`config.mk`:
```
export PLATFORM = asap7
export DESIGN_NAME = data_in32_seq
export DESIGN_NICKNAME = d
export VERILOG_FILES = /design/src/rtl/data_in32_pkg.sv /design/src/rtl/data_in32_pack.sv /design/src/rtl/data_in32_seq.sv
export SDC_FILE = /design/constraint.sdc
export NUM_CORES = 1
export LEC_CHECK = 0
export BUFFER_PORTS_ARGS = -buffer_cell BUFx2_ASAP7_75t_R
export CELL_PAD_IN_SITES_DETAIL_PLACEMENT = 0
export CELL_PAD_IN_SITES_GLOBAL_PLACEMENT = 1
export CORE_MARGIN = 1
export CORE_UTILIZATION = 35
export CORNER = BC
export DETAILED_ROUTE_END_ITERATION = 7
export PLACE_DENSITY_LB_ADDON = 0.08
export SLEW_MARGIN = 25
export SYNTH_ARGS = -nofsm -noshare
export SYNTH_HDL_FRONTEND = slang
export SYNTH_HIERARCHICAL = 1
export SYNTH_MINIMUM_KEEP_SIZE = 0
export SYNTH_SLANG_ARGS = --single-unit
```
`constraint.sdc`:
```
# times in ps, capacitances in fF
create_clock -name CLK -period 195 [get_ports CLK]
set_input_delay 39 -clock CLK [delete_from_list [all_inputs] [get_ports CLK]]
set_output_delay 39 -clock CLK [all_outputs]
set_load 2 [all_outputs]
```
`src/rtl/data_in32_pkg.sv`:
```
// data_in32_pkg: state encodings and default widths shared by the sequencer and the 256-bit datapath
package data_in32_pkg;
  localparam int DW_DEF = 32;
  localparam int NW_DEF = 8;
  typedef enum logic [2:0] {
    ST_IDLE = 3'b000,
    ST_LOAD = 3'b001,
    ST_EMIT = 3'b010
  } st_e;
endpackage

```
`src/rtl/data_in32_pack.sv`:
```
// data_in32_pack: NW x DW slot register file; writes one slot per enabled cycle and exposes it as a packed bus
//   clk, rst_n : clock, async active-low reset (clears all slots)
//   we, idx    : write enable and slot index
//   din        : word written into slot idx
//   pdo        : packed slots, slot k at [DW*k +: DW]
module data_in32_pack
  import data_in32_pkg::*;
#(
  parameter int DW = DW_DEF,
  parameter int NW = NW_DEF
) (
  input  logic            clk,
  input  logic            rst_n,
  input  logic            we,
  input  logic [2:0]      idx,
  input  logic [DW-1:0]   din,
  output logic [DW*NW-1:0] pdo
);
  logic [DW-1:0] slot [NW];
  always_ff @(posedge clk or negedge rst_n)
    if (!rst_n) slot <= '{default: '0};
    else if (we) slot[idx] <= din;
  for (genvar k = 0; k < NW; k++) begin : g_slot
    assign pdo[DW*k +: DW] = slot[k];
  end
endmodule

```
`src/rtl/data_in32_seq.sv`:
```
// data_in32_seq: packs NW DW-bit words into one block and hands it downstream over valid/ready
//   CLK, rst_n          : clock, async active-low reset
//   run, clr            : keep loading blocks / synchronous abort of the partial block
//   in_valid/in_ready   : word handshake, in_data is the word
//   out_valid/out_ready : block handshake, PDO is the block
//   st, word_cnt, blk_cnt : state code, words held, blocks handed off
module data_in32_seq
  import data_in32_pkg::*;
#(
  parameter int DW = DW_DEF,
  parameter int NW = NW_DEF,
  parameter int CW = 16
) (
  input  logic             CLK,
  input  logic             rst_n,
  input  logic             run,
  input  logic             clr,
  input  logic             in_valid,
  output logic             in_ready,
  input  logic [DW-1:0]    in_data,
  output logic             out_valid,
  input  logic             out_ready,
  output logic [DW*NW-1:0] PDO,
  output logic [2:0]       st,
  output logic [2:0]       word_cnt,
  output logic [CW-1:0]    blk_cnt
);
  st_e st_q, st_d;
  logic acc, last, hand;
  assign in_ready = st_q == ST_LOAD;
  assign acc = in_valid & in_ready & ~clr;
  assign last = word_cnt == 3'(NW - 1);
  assign hand = out_valid & out_ready & ~clr;
  assign st = st_q;
  // run only matters at IDLE exit and on the handoff cycle; unknown codes fall back to IDLE
  always_comb begin
    st_d = ST_IDLE;
    if (!clr)
      case (st_q)
        ST_IDLE: st_d = run ? ST_LOAD : ST_IDLE;
        ST_LOAD: st_d = acc && last ? ST_EMIT : ST_LOAD;
        ST_EMIT: st_d = out_ready ? (run ? ST_LOAD : ST_IDLE) : ST_EMIT;
        default: st_d = ST_IDLE;
      endcase
  end
  always_ff @(posedge CLK or negedge rst_n)
    if (!rst_n) begin
      st_q      <= ST_IDLE;
      out_valid <= 1'b0;
      word_cnt  <= '0;
      blk_cnt   <= '0;
    end else begin
      st_q      <= st_d;
      out_valid <= st_d == ST_EMIT;
      word_cnt  <= clr ? 3'd0 : acc ? (last ? 3'd0 : word_cnt + 3'd1) : word_cnt;
      blk_cnt   <= hand ? blk_cnt + CW'(1) : blk_cnt;
    end
  data_in32_pack #(.DW(DW), .NW(NW)) u_pack (
    .clk  (CLK),
    .rst_n(rst_n),
    .we   (acc),
    .idx  (word_cnt),
    .din  (in_data),
    .pdo  (PDO)
  );
endmodule
```
* Word level (Yosys, flattened, before mapping) *
Index checks and enable logic that the tools add are counted.

word-level totals
  logic and storage cells = 41
  register bits after elaboration = 279
  input port bits = 38
  output and inout bits = 280

operators by class
  add/subtract/negate cells = 2
  mux-type cells = 11
  magnitude comparators = 2
  bitwise operators = 6
  reduce and logical (&&, ||, !) cells = 4
  equal/unequal tests = 4

operator list
  kind                                                                           count
  256-bit bitwise mux                                                            1
  32-bit demux with 3-bit select                                                 1
  32-bit 2-to-1 mux                                                              1
  16-bit by 1-bit adder with 16-bit output (second input constant)               1
  3-bit 2-to-1 mux                                                               4
  3-bit by 2-bit equality test with 1-bit output (second input constant)         2
  2-bit case mux with 3 select lines                                             1
  1-bit bitwise AND                                                              4
  4-bit greater-or-equal comparator (second input constant)                      1
  4-bit by 1-bit less-than comparator with 1-bit output (second input constant)  1
  2-bit 2-to-1 mux                                                               2
  3-bit NOT with 4-bit output                                                    1
  3-bit by 1-bit adder with 3-bit output (second input constant)                 1
  3-bit by 1-bit equality test with 1-bit output (second input constant)         1
  3-bit equality test (second input constant)                                    1
  3-bit zero test                                                                1
  1-bit logical AND                                                              2
  2-bit nonzero test                                                             1
  1-bit 2-to-1 mux                                                               1
  1-bit NOT                                                                      1

* Logic depth before layout (Yosys ltp) *
Gate-level depths: netlist of the first run.

  depth after elaboration = 8
  gate-level depth with buffers = 8
  gate-level depth less buffers = 6

* By module *
The synthesis of the first run kept the hierarchy.

modules (own cells, without submodules)
  module          seq. area each (sq um)  area an instance (sq um)  cells each  instances
  data_in32_pack  97.044                  168.661                   1148        1
  data_in32_seq   7.961                   15.688                    102         1

* Worst setup path before layout of the first run *
Ideal clock, no wire load.

  kind = register to register
  from = register st_q[1] (netlist: st[1])
  to = register u_pack.slot (netlist bit u_pack/pdo[89])
  clock period less this slack = 220.7 ps
  path buffers = 2
  setup slack = -25.7 ps
  data arrival time = 206.1 ps
  setup time = 14.6 ps
  required time = 180.4 ps
  cell stages (with the launch flop) = 8
  path through = DFFASRHQNx1 -> INVx1 -> OR3x1 -> NOR2x1 -> BUFx2 -> BUFx2 -> AND5x1 -> AO21x2

between the ends
  cells in the longest elaborated chain, start to end = 3

ends and longest elaborated chain
  item                                            line                  text
  from (decl)                                     data_in32_seq.sv:28   st_e st_q, st_d;
  from (signal assigned)                          data_in32_seq.sv:53   st_q <= st_d;
  3-bit by 1-bit equality test with 1-bit output  data_in32_seq.sv:30   assign in_ready = st_q == ST_LOAD;
  1-bit bitwise AND (2 in series)                 data_in32_seq.sv:31   assign acc = in_valid & in_ready & ~clr;
  net acc                                         data_in32_seq.sv:29   logic acc, last, hand;
  to (signal, indexed assignment)                 data_in32_pack.sv:22  else if (we) slot[idx] <= din;
  to (decl)                                       data_in32_pack.sv:19  logic [DW-1:0] slot [NW];

The timed path passes the listed nets, and every way through them passes these cells.
A chain may end at the register's enable or synchronous reset.

* Worst setup path after layout of the first run *
  from = register st_q[1] (netlist: st[1])
  to = register u_pack.slot (netlist bit u_pack/pdo[97])

The elaborated chain is that of the path after synthesis.

==> summary.txt, run 1 <==
Drt
  • # DRC: 0
  • Initial DRC Count: 322
  • Vias after detailed routing: 14,564
  • First-pass iteration count of the detailed router: 4
  • M3 WL: 2.78 mm
  • M4 WL post-DR: 571 um
  • Vias per Instance: 7.10
  • Wire per inst: 2.84 um
  • Post-DRT Antenna Nets: 0
  • Final wirelength: 5.83 mm
  • Wl on M2: 2.29 mm

Critical path
  • CP required: 244 ps
  • Crit-path cells: INVx2 -> OR3x2 -> NOR2x2 -> AND2x6 -> BUFx12f -> AND4x1 -> AO21x1
  • Crit path launch type: flop
  • Crit-path max cell delay: 47 ps
  • Crit path max-delay family: simple AND/OR/NAND/NOR gates
  • Critical Path Sink Type: flop
  • Critical Path Fanout Max: 22
  • Worst reg-to-reg path cell count: 7
  • Slack of the worst reg-to-reg path: -18 ps
  • Critical Path AT: 262 ps
  • Crit path buffers/inverters: 2
  • Slowest stage cell, crit path: DFFASRHQNx1
  • R2R Path Start: st[1]
  • Reg-to-Reg End: u_pack/pdo[97]
  • Classification of the worst setup path: reg2reg

Worst hold path
  • Hold depth: 2
  • Worst Hold Class: in2reg
  • Min-delay src: in_data[26]
  • Hold path endpoint: u_pack/pdo[250]

Die
  • Core Footprint: 519 um2
  • Rows: 84
  • IO Count: 318
  • Initial Util: 0.355
  • Die Y: 25.0 um
  • DIE AREA: 623 um2
  • Die width: 25.0 um

Synthesis
  • FF+latch count, synth: 277
  • Synth Area per Inst: 0.147 um2
  • Mapped Area: 184 um2
  • Yosys warnings: 33
  • Mapped Cells: 1,250
  • Top FF cell, synth: DFFASRHQNx1
  • Library cells used by synthesis: 34
  • Async SR Flop Fraction: 1.00
  • Post-synthesis sequential area ratio: 0.570

Placed design
  • IO buf count: 316
  • Pre-CTS setup slack: -12.1 ps
  • Placer congestion estimate: 0.552
  • Final HPWL DP: 3.99 mm

CTS
  • Root buf cell: BUFx8
  • CTS Buffer Depth: 3
  • Worst-Skew Late Latency: 69 ps
  • Htree depth: 1
  • CTS Buf Count: 16
  • CTS tree: built
  • CTS sink cnt: 277
  • Reg clk slew, reported paths: 20 ps

Pwr
  • Power Dens Cells: 18,000 nW/um2
  • Leakage power: 131 nW
  • Worst ir drop on vdd: 7800 uV

Global route
  • First-pass GRT wire length: 8.23 mm
  • Vias in the first global route: 12,900
  • Largest net degree at the start of global routing: 67
  • GRT Total Usage: 0.109
  • GRT overflow: 0

STA
  • Tmin final: 213 ps
  • Min Hold Slack: 1.15 ps
  • Fmax: 4680 MHz
  • Max-slew headroom: 0.721
  • Actual slew at the worst max-slew pin: 89.4 ps
  • Fin Clk Skew: 9.57 ps
  • Final worst slack: -18.5 ps
  • Part of the cycle the worst path needs: 1.09
  • Hold Violations, Final: 0
  • # setup viols final: 257
  • RSZ-0062 raised after global routing: yes
  • Final Max Tran Viols: 0
  • Post-route setup TNS: -3179 ps

Run
  • Max-cap check violation count: 0

Layout
  • Share of layout cells above drive strength 1: 0.303
  • Nets: 1,910
  • Fin util: 0.455
  • Antenna Cells: 0
  • Area grow syn2layout: 28.2%

Outcome
  • Failing checks: setup timing
  • Outcome: finished, violations left
## report_power, final
group,total [W],switching (W),internal [W],leakage [nW]
registers,0.00170,0.0000531,0.00164,29.5
logic,0.000903,0.000533,0.000370,95.2
clock network,0.00165,0.000780,0.000872,6.21
## sequential cells by signal (all words and copies together) (netlist names)
signal,flops
u_pack/pdo,256
blk_cnt,16
word_cnt,3
st,2
## kinds of logic (layout without fill, tap and decap cells)
logic type             count (synthesis)  count (layout)  share of synthesized area
AO/OA/AOI/OAI                        262             262                      0.129
XOR/XNOR                              15              15                     0.0135
buffers and inverters                394             750                      0.121
flip-flops                           277             277                      0.570
other                                  3             278                   0.000712
AND/OR/NAND/NOR                      299             300                      0.166
## cell usage in the layout (no fill, tap or decap), types with 3 or more instances in the layout
cell / Yosys / routed
BUFx2: 56 / 324
DFFASRHQNx1: 277 / 277
TIEHIx1: 2 / 277
INVx1: 281 / 273
AO21x1: 207 / 207
AND4x1: 129 / 128
AND5x1: 64 / 64
BUFx3: 41 / 62
AO21x2: 49 / 49
BUFx6f: 9 / 39
AND3x1: 33 / 33
NOR2x1: 34 / 26
BUFx16f: 0 / 14
NOR2x2: 1 / 9
XNOR2x2: 9 / 9
OR4x2: 3 / 7
BUFx8: 0 / 7
INVx2: 2 / 6
INVx3: 0 / 6
AND2x2: 7 / 6
XNOR2x1: 6 / 6
OR3x1: 6 / 5
OR4x1: 8 / 5
BUFx12f: 3 / 5
OAI21x1: 4 / 4
OR5x1: 3 / 3
OR2x2: 3 / 3
OR3x4: 3 / 3
INVx4: 1 / 3
BUFx4f: 1 / 3
BUFx10: 0 / 3
## through the flow
| stage | area (um2) | total power (W) | cells |
|---|---|---|---|
| 2_1_floorplan | 197 | 0.00224 | 1525 |
| 3_3_place_gp | 224 | 0.00261 | 1981 |
| 3_5_place_dp | 224 | 0.00261 | 1981 |
| 4_1_cts | 235 | 0.00427 | 2041 |
| 5_1_grt | 236 | 0.00438 | 2050 |
| 6_report | 236 | 0.00425 | 2050 |
## synth_stat cells (all sizes together) (3+ instances only)
master | count | area [um2]
INV | 284 | 12.5
DFFASRHQN | 277 | 105
AO21 | 256 | 23.1
AND4 | 129 | 13.2
BUF | 110 | 9.89
AND5 | 64 | 7.46
NOR2 | 35 | 3.12
AND3 | 33 | 2.89
XNOR2 | 15 | 2.49
OR4 | 11 | 1.17
OR3 | 9 | 0.919
AND2 | 8 | 0.758
OAI21 | 4 | 0.467
OR2 | 4 | 0.379
NAND2 | 3 | 0.321
OR5 | 3 | 0.350
## cell type report
| class | instances | area [um2] |
|---|---|---|
| Multi-Input combinational cell | 577 | 57.6 |
| Fill cell | 2760 | 283 |
| Inverter | 284 | 12.7 |
| Clock inverter | 5 | 0.423 |
| Tie cell | 278 | 12.2 |
| Tap cell | 168 | 4.90 |
| Clock buffer | 23 | 6.02 |
| Sequential cell | 277 | 105 |
| Timing Repair Buffer | 438 | 37.6 |
## repair_timing
action / in CTS / in global routing
gates resized for setup: 65 / 8
pin swaps: 3 / 16
setup buffers: 11 / 7
endpoints found under the setup margin: 267 / 273
hold buffers: 15 / 2
cloned: 6 / 0
endpoints found under the hold margin: 33 / 2
## how the worst max path moves through the flow
stage / slack (ps) / end / cells past startpoint / startpoint
floorplan: -4 / u_pack/pdo[39] / 8 / st[1]
global route: -26 / u_pack/pdo[246] / 6 / st[1]
detailed placement: -12 / u_pack/pdo[101] / 8 / in_valid
CTS: -15 / u_pack/pdo[248] / 6 / st[1]
global placement: -11 / u_pack/pdo[245] / 7 / in_valid
finish: -18 / u_pack/pdo[97] / 7 / st[1]
## metal layers
layer  vias up  GRT usage  part of all wire
M2        8279      0.262              0.39
M5           0     0.0218             0.032
M7           -          0                 0
M4         202     0.0334             0.098
M1        5108          -                 -
M6           0          0                 0
M3         975      0.216              0.48
Note: power is estimated with default switching activity, not from simulation.
==> inputs of run 2 (changes only) <==
--- a/config.mk
+++ b/config.mk
@@ -8,6 +8,7 @@
 export BUFFER_PORTS_ARGS = -buffer_cell BUFx2_ASAP7_75t_R
 export CELL_PAD_IN_SITES_DETAIL_PLACEMENT = 0
 export CELL_PAD_IN_SITES_GLOBAL_PLACEMENT = 1
+export CORE_ASPECT_RATIO = 0.8
 export CORE_MARGIN = 1
 export CORE_UTILIZATION = 35
 export CORNER = BC
==> run 2 against run 1 <==
Against the previous run:
- the flow still finishes with violations (setup timing)
- cell count increased by 2.1%
- power decreased by 0.33%
- core utilization increased by 0.96 points
- worst hold slack improved by 3.7 ps
- count of clock-buffer cells in the layout increased by 1
- maximum frequency decreased by 2.4%
- sequential power about the same
- critical path depth decreased by 1
- routed wire length decreased by 2.2%
- combinational power increased by 2%
==> summary.txt, run 2 (synthesis results as in run 1) <==
Die
  • Initial Util: 0.356 (+0.000659)
  • DIE AREA: 623 um2 (about the same)
  • Die width: 27.7 um (+11%)
  • Core Footprint: 518 um2 (-0.19%)
  • Die Y: 22.5 um (-9.7%)
  • IO Count: 318 (unchanged)
  • Rows: 75 (-11%)

Drt
  • Post-DRT Antenna Nets: 0 (unchanged)
  • Vias per Instance: 7.06 (-0.62%)
  • # DRC: 0 (unchanged)
  • Wire per inst: 2.72 um (-4.2%)
  • Final wirelength: 5.70 mm (-2.2%)
  • Vias after detailed routing: 14,785 (+1.5%)
  • First-pass iteration count of the detailed router: 4 (unchanged)
  • Initial DRC Count: 340 (+5.6%)

Placed design
  • Final HPWL DP: 3.98 mm (-0.37%)
  • DP Cell Count: 2,014 (+1.7%)
  • Placer congestion estimate: 0.561 (+1.5%)
  • IO buf count: 316 (unchanged)

Global route
  • Largest net degree at the start of global routing: 48 (-28%)
  • GRT M3 Usage: 0.208 (-0.00802)
  • GRT Total Usage: 0.107 (-0.00183)
  • M4 Use GR: 0.0326 (-0.000749)
  • Vias in the first global route: 13,211 (+2.4%)
  • GRT Max-Usage Layer: M2
  • M2 Resource Use GR: 0.264 (+0.00259)
  • First-pass GRT wire length: 8.23 mm (about the same)
  • GRT overflow: 0 (unchanged)

Critical path
  • Critical Path Fanout Max: 41 (+86%)
  • CP required: 245 ps (about the same)
  • Crit path launch type: flop
  • Critical Path AT: 268 ps (+6 ps)
  • Critical Path Sink Type: flop
  • Classification of the worst setup path: reg2reg

STA
  • Final Max Tran Viols: 0 (unchanged)
  • Fmax: 4570 MHz (-2.4%)
  • Final worst slack: -23.7 ps (-5.20 ps)
  • Actual slew at the worst max-slew pin: 108 ps (+18.8 ps)
  • Max-slew headroom: 0.662 (-0.0588)
  • Tmin final: 219 ps (+5.20 ps)
  • Fin Clk Skew: 6.29 ps (-3.28 ps)
  • Post-route setup TNS: -2334 ps (+845 ps)
  • RSZ-0062 raised after global routing: yes
  • Hold Violations, Final: 0 (unchanged)
  • Part of the cycle the worst path needs: 1.12 (+0.0267)
  • # setup viols final: 257 (unchanged)

Layout
  • Nets: 1,934 (+1.3%)
  • Antenna Cells: 0 (unchanged)
  • Largest register FFs: 256 (unchanged)
  • Finished Layout Cells: 2,094 (+2.1%)
  • Area grow syn2layout: 30.7%
  • Commonest cells after routing, fill and taps aside: BUFx2, DFFASRHQNx1, TIEHIx1
  • Share of layout cells above drive strength 1: 0.315 (+0.0125)
  • Commonest non-fill, non-tap cell in the layout: BUFx2

Pwr
  • Sw Ratio: 0.323 (+0.00181)
  • Power Dens Cells: 17,600 nW/um2 (-2.2%)
  • Seq pwr share: 0.401 (+0.002)
  • Sw power: 0.00137 W (+0.23%)
  • Leakage power: 133 nW (+1.4%)
  • Worst ir drop on vdd: 6260 uV (-20%)
  • Clock power frac: 0.382 (-0.007)
  • Int Pwr: 0.00287 W (-0.59%)
  • Logic pwr share: 0.217 (+0.005)

CTS
  • CTS sink cnt: 277 (unchanged)
  • Root buf cell: BUFx8
  • CTS Buffer Depth: 3 (unchanged)
  • CTS Buf Count: 16 (unchanged)
  • Reg clk slew, reported paths: 14 ps (-6 ps)
  • Htree depth: 1 (unchanged)
  • CTS tree: built
  • Worst-Skew Late Latency: 66 ps (-3 ps)

Outcome
  • Outcome: finished, violations left
  • Failing checks: setup timing

Worst hold path
  • Worst Hold Class: in2reg

Run
  • Max-cap check violation count: 0 (unchanged)
-- run 2: changes by cell type in the layout (fill, tap and decap cells not counted), moves of 2 or more --
cell     change
BUFx2       +25
AND5x1      -10
AND5x2      +10
BUFx12f      +5
BUFx10       -3
OR4x2        -3
BUFx3        -2
BUFx4f       +2
INVx1        +2
INVx4        -2
OR4x1        +2
-- run 2: final timing paths --
kind	startpoint	endpoint	slack [ps]	depth (start not counted)
worst max-delay path	word_cnt[1]	u_pack/pdo[131]	-24	6
worst min-delay path	in_data[5]	u_pack/pdo[229]	5	2
worst max register to register	word_cnt[1]	u_pack/pdo[131]	-24	6
worst min register to register	blk_cnt[15]	blk_cnt[15]	42	2
max in group asynchronous	rst_n	u_pack/pdo[43]	137	3
min in group asynchronous	rst_n	u_pack/pdo[118]	13	3
-- run 2: cell type report --
class                   count  area, um2
multi-input cells         576       59.2
inverters                 284       12.6
repair buffers            463       40.0
clock inverters             4      0.539
well taps                 188       5.48
flip-flops and latches    277        105
clock buffers              24       5.93
fillers                  2867        277
tie cells                 278       12.2
-- run 2: metrics by stage --
stage | instance area [um2] | power, W | utilization | hold slack, ps | worst slack (ps)
after floorplan | 197 | 0.00224 | - | 22.1 | -4.19
after detailed placement | 226 | 0.00262 | 0.436 | 42.6 | -12.0
final | 241 | 0.00424 | 0.465 | 4.84 | -23.7
after CTS | 239 | 0.00426 | 0.461 | 0.227 | -8.75
after global routing | 241 | 0.00437 | 0.465 | 0.145 | -17.3
after global placement | 226 | 0.00262 | 0.436 | 41.9 | -10.6
-- run 2: power groups by stage --
stage | Sequential (W) | Combinational (W) | Clock (W)
after floorplan | 0.00173 | 0.000506 | 0
after global placement | 0.00174 | 0.000886 | 0
after detailed placement | 0.00174 | 0.000886 | 0
after CTS | 0.00170 | 0.000922 | 0.00164
after global routing | 0.00170 | 0.000966 | 0.00170
final | 0.00170 | 0.000920 | 0.00162
-- run 2: repair_timing --
| item | CTS | global route |
|---|---|---|
| setup endpoints to repair | 246 | 267 |
| hold endpoints to repair | 47 | 1 |
| gates resized for setup | 48 | 18 |
| hold buffers | 35 | 1 |
| pin swaps | 3 | 4 |
| gates cloned | 4 | 2 |
| setup buffers | 10 | 1 |
-- run 2: routing by layer --
metal  wire, um  vias up
M2         2320     8426
M4          546      215
M5          184        0
M1            -     5155
M6            0        0
M3         2650      989
M7            0        -
-- run 2: worst max-delay path, cell delays in order (launching register included) --
cell and delay [ps]:
DFFASRHQNx1 48, INVx3 11, BUFx3 21, INVx2 14, BUFx6f 19, AND5x1 41, AO21x2 13
==> inputs of run 3 (changes only) <==
--- a/config.mk
+++ b/config.mk
@@ -14,6 +14,7 @@
 export CORNER = BC
 export DETAILED_ROUTE_END_ITERATION = 7
 export PLACE_DENSITY_LB_ADDON = 0.08
+export SKIP_CTS_REPAIR_TIMING = 1
 export SLEW_MARGIN = 25
 export SYNTH_ARGS = -nofsm -noshare
 export SYNTH_HDL_FRONTEND = slang
==> run 3 against run 2 <==
Against the previous run:
- the run still ends with setup timing unresolved
- first-iteration DRC count rose by 6.5%
- worst hold slack worse by 0.87 ps
- count of clock-buffer cells in the layout is the same
- power fell by 0.23%
- die area stayed put
- critical endpoint unchanged
- routed wire length down 0.18%
- clock power hardly changed
- sequential power about the same
- clock skew down 1.2 ps
- highest routed layer unchanged
==> summary.txt, run 3 (synthesis results as in run 1) <==
CTS
  • Worst-Skew Late Latency: 65 ps (about the same)
  • Htree depth: 1 (unchanged)
  • CTS Buffer Depth: 3 (unchanged)
  • CTS sink cnt: 277 (unchanged)
  • Reg clk slew, reported paths: 13 ps (about the same)
  • CTS tree: built
  • CTS Buf Count: 16 (unchanged)
  • Root buf cell: BUFx8

Global route
  • Largest net degree at the start of global routing: 48 (unchanged)
  • Vias in the first global route: 12,802 (-3.1%)
  • First-pass GRT wire length: 8.04 mm (-2.4%)
  • GRT Total Usage: 0.104 (-0.00288)
  • GRT overflow: 0 (unchanged)

Layout
  • Fin area: 240 um2 (-0.59%)
  • Antenna Cells: 0 (unchanged)
  • # fillers: 2,878 (+0.38%)
  • Fin util: 0.462 (-0.00273)
  • Area grow syn2layout: 29.9%
  • Nets: 1,938 (+0.21%)
  • Commonest cells after routing, fill and taps aside: BUFx2, DFFASRHQNx1, TIEHIx1
  • Share of layout cells above drive strength 1: 0.312 (-0.00328)
  • Largest register FFs: 256 (unchanged)
  • Commonest non-fill, non-tap cell in the layout: BUFx2

Drt
  • Post-DRT Antenna Nets: 0 (unchanged)
  • First-pass iteration count of the detailed router: 4 (unchanged)
  • Wire per inst: 2.71 um (-0.37%)
  • Wl on M2: 2.31 mm (-0.43%)
  • M3 WL: 2.66 mm (+0.38%)
  • Vias after detailed routing: 14,660 (-0.85%)
  • M4 WL post-DR: 539 um (-1.3%)
  • Vias per Instance: 6.99 (-1.0%)
  • Top Layer Used: M5
  • Final wirelength: 5.69 mm (-0.18%)
  • # DRC: 0 (unchanged)
  • Initial DRC Count: 362 (+6.5%)

STA
  • Fin Clk Skew: 5.11 ps (-1.18 ps)
  • RSZ-0062 raised after global routing: yes
  • Actual slew at the worst max-slew pin: 100 ps (-7.98 ps)
  • Fmax: 4670 MHz (+2.1%)
  • Tmin final: 214 ps (-4.41 ps)
  • Part of the cycle the worst path needs: 1.10 (-0.0226)
  • # setup viols final: 253 (-1.6%)
  • Max-slew headroom: 0.687 (+0.0249)
  • Post-route setup TNS: -1941 ps (+393 ps)
  • Hold Violations, Final: 0 (unchanged)
  • Final Max Tran Viols: 0 (unchanged)
  • Final worst slack: -19.3 ps (+4.41 ps)
  • Min Hold Slack: 3.97 ps (-0.874 ps)

Outcome
  • Outcome: finished, violations left
  • Failing checks: setup timing

Die
  • Rows: 75 (unchanged)
  • Initial Util: 0.356 (unchanged)
  • IO Count: 318 (unchanged)
  • Die width: 27.7 um (unchanged)
  • Die Y: 22.5 um (unchanged)
  • DIE AREA: 623 um2 (unchanged)
  • Core Footprint: 518 um2 (unchanged)

Worst hold path
  • Worst Hold Class: in2reg

Critical path
  • Critical Path Sink Type: flop
  • Critical Path AT: 264 ps (-5 ps)
  • CP required: 244 ps (about the same)
  • Crit path launch type: flop
  • Critical Path Fanout Max: 41 (unchanged)
  • Classification of the worst setup path: reg2reg

Pwr
  • Leakage power: 133 nW (about the same)
  • Worst ir drop on vdd: 6250 uV (-0.18%)
  • Power Dens Cells: 17,700 nW/um2 (+0.35%)
  • Total power: 0.00423 W (-0.23%)

Placed design
  • Placer congestion estimate: 0.561 (unchanged)
  • Placed Area: 226 um2 (unchanged)
  • Final HPWL DP: 3.98 mm (unchanged)
  • IO buf count: 316 (unchanged)

Run
  • Max-cap check violation count: 0 (unchanged)
## run 3: cell types whose count changed in the layout (fill, tap and decap cells not counted)
cell    delta
AND2x2     +1
AND5x1    +10
AND5x2    -10
BUFx2      +3
BUFx3      +4
BUFx4f     -5
BUFx6f     +1
INVx1      +1
INVx2      -2
INVx3      +1
NOR2x1     -2
NOR2x2     +2
## run 3: final timing paths
kind,startpoint,to,slack (ps),cells past startpoint
worst max-delay path,word_cnt[1],u_pack/pdo[131],-19,6
worst min-delay path,in_data[30],u_pack/pdo[254],4,2
worst max register to register,word_cnt[1],u_pack/pdo[131],-19,6
worst min register to register,blk_cnt[15],blk_cnt[15],43,2
max in group asynchronous,rst_n,u_pack/pdo[43],138,3
min in group asynchronous,rst_n,u_pack/pdo[246],8,3
## run 3: final cells by class
class | instances | area [um2] | share of cell area
clock buffers | 24 | 5.93 | 0.0248
clock inverters | 4 | 0.539 | 0.00225
inverters | 284 | 12.6 | 0.0527
multi-input cells | 577 | 57.6 | 0.241
flip-flops and latches | 277 | 105 | 0.438
well taps | 188 | 5.48 | 0.0229
tie cells | 278 | 12.2 | 0.0508
repair buffers | 466 | 40.1 | 0.167
## run 3: per-layer routing
layer,GRT usage,vias up
M1,-,5164
M2,0.257,8328
M3,0.201,956
M4,0.0329,212
M5,0.0198,0
M6,0,0
M7,0,-
## run 3: report_power, final
group / internal (W) / leakage [nW] / total [W] / switching [W]
Sequential: 0.00165 / 29.5 / 0.00170 / 0.0000529
Clock: 0.000849 / 6.05 / 0.00162 / 0.000768
Combinational: 0.000372 / 97.2 / 0.000912 / 0.000540
## run 3: critical path, cell delays in order (launching register included)
cell and delay (ps):
DFFASRHQNx1 47, INVx3 11, BUFx3 21, INVx2 14, BUFx6f 19, AND5x1 40, AO21x2 13
## run 3: through the flow
step	std cells	setup WS [ps]
final	2098	-19.3
after global routing	2098	-19.0
after CTS	2042	-40.5
after detailed placement	2014	-12.0
after global placement	2014	-10.6
after floorplan	1525	-4.19
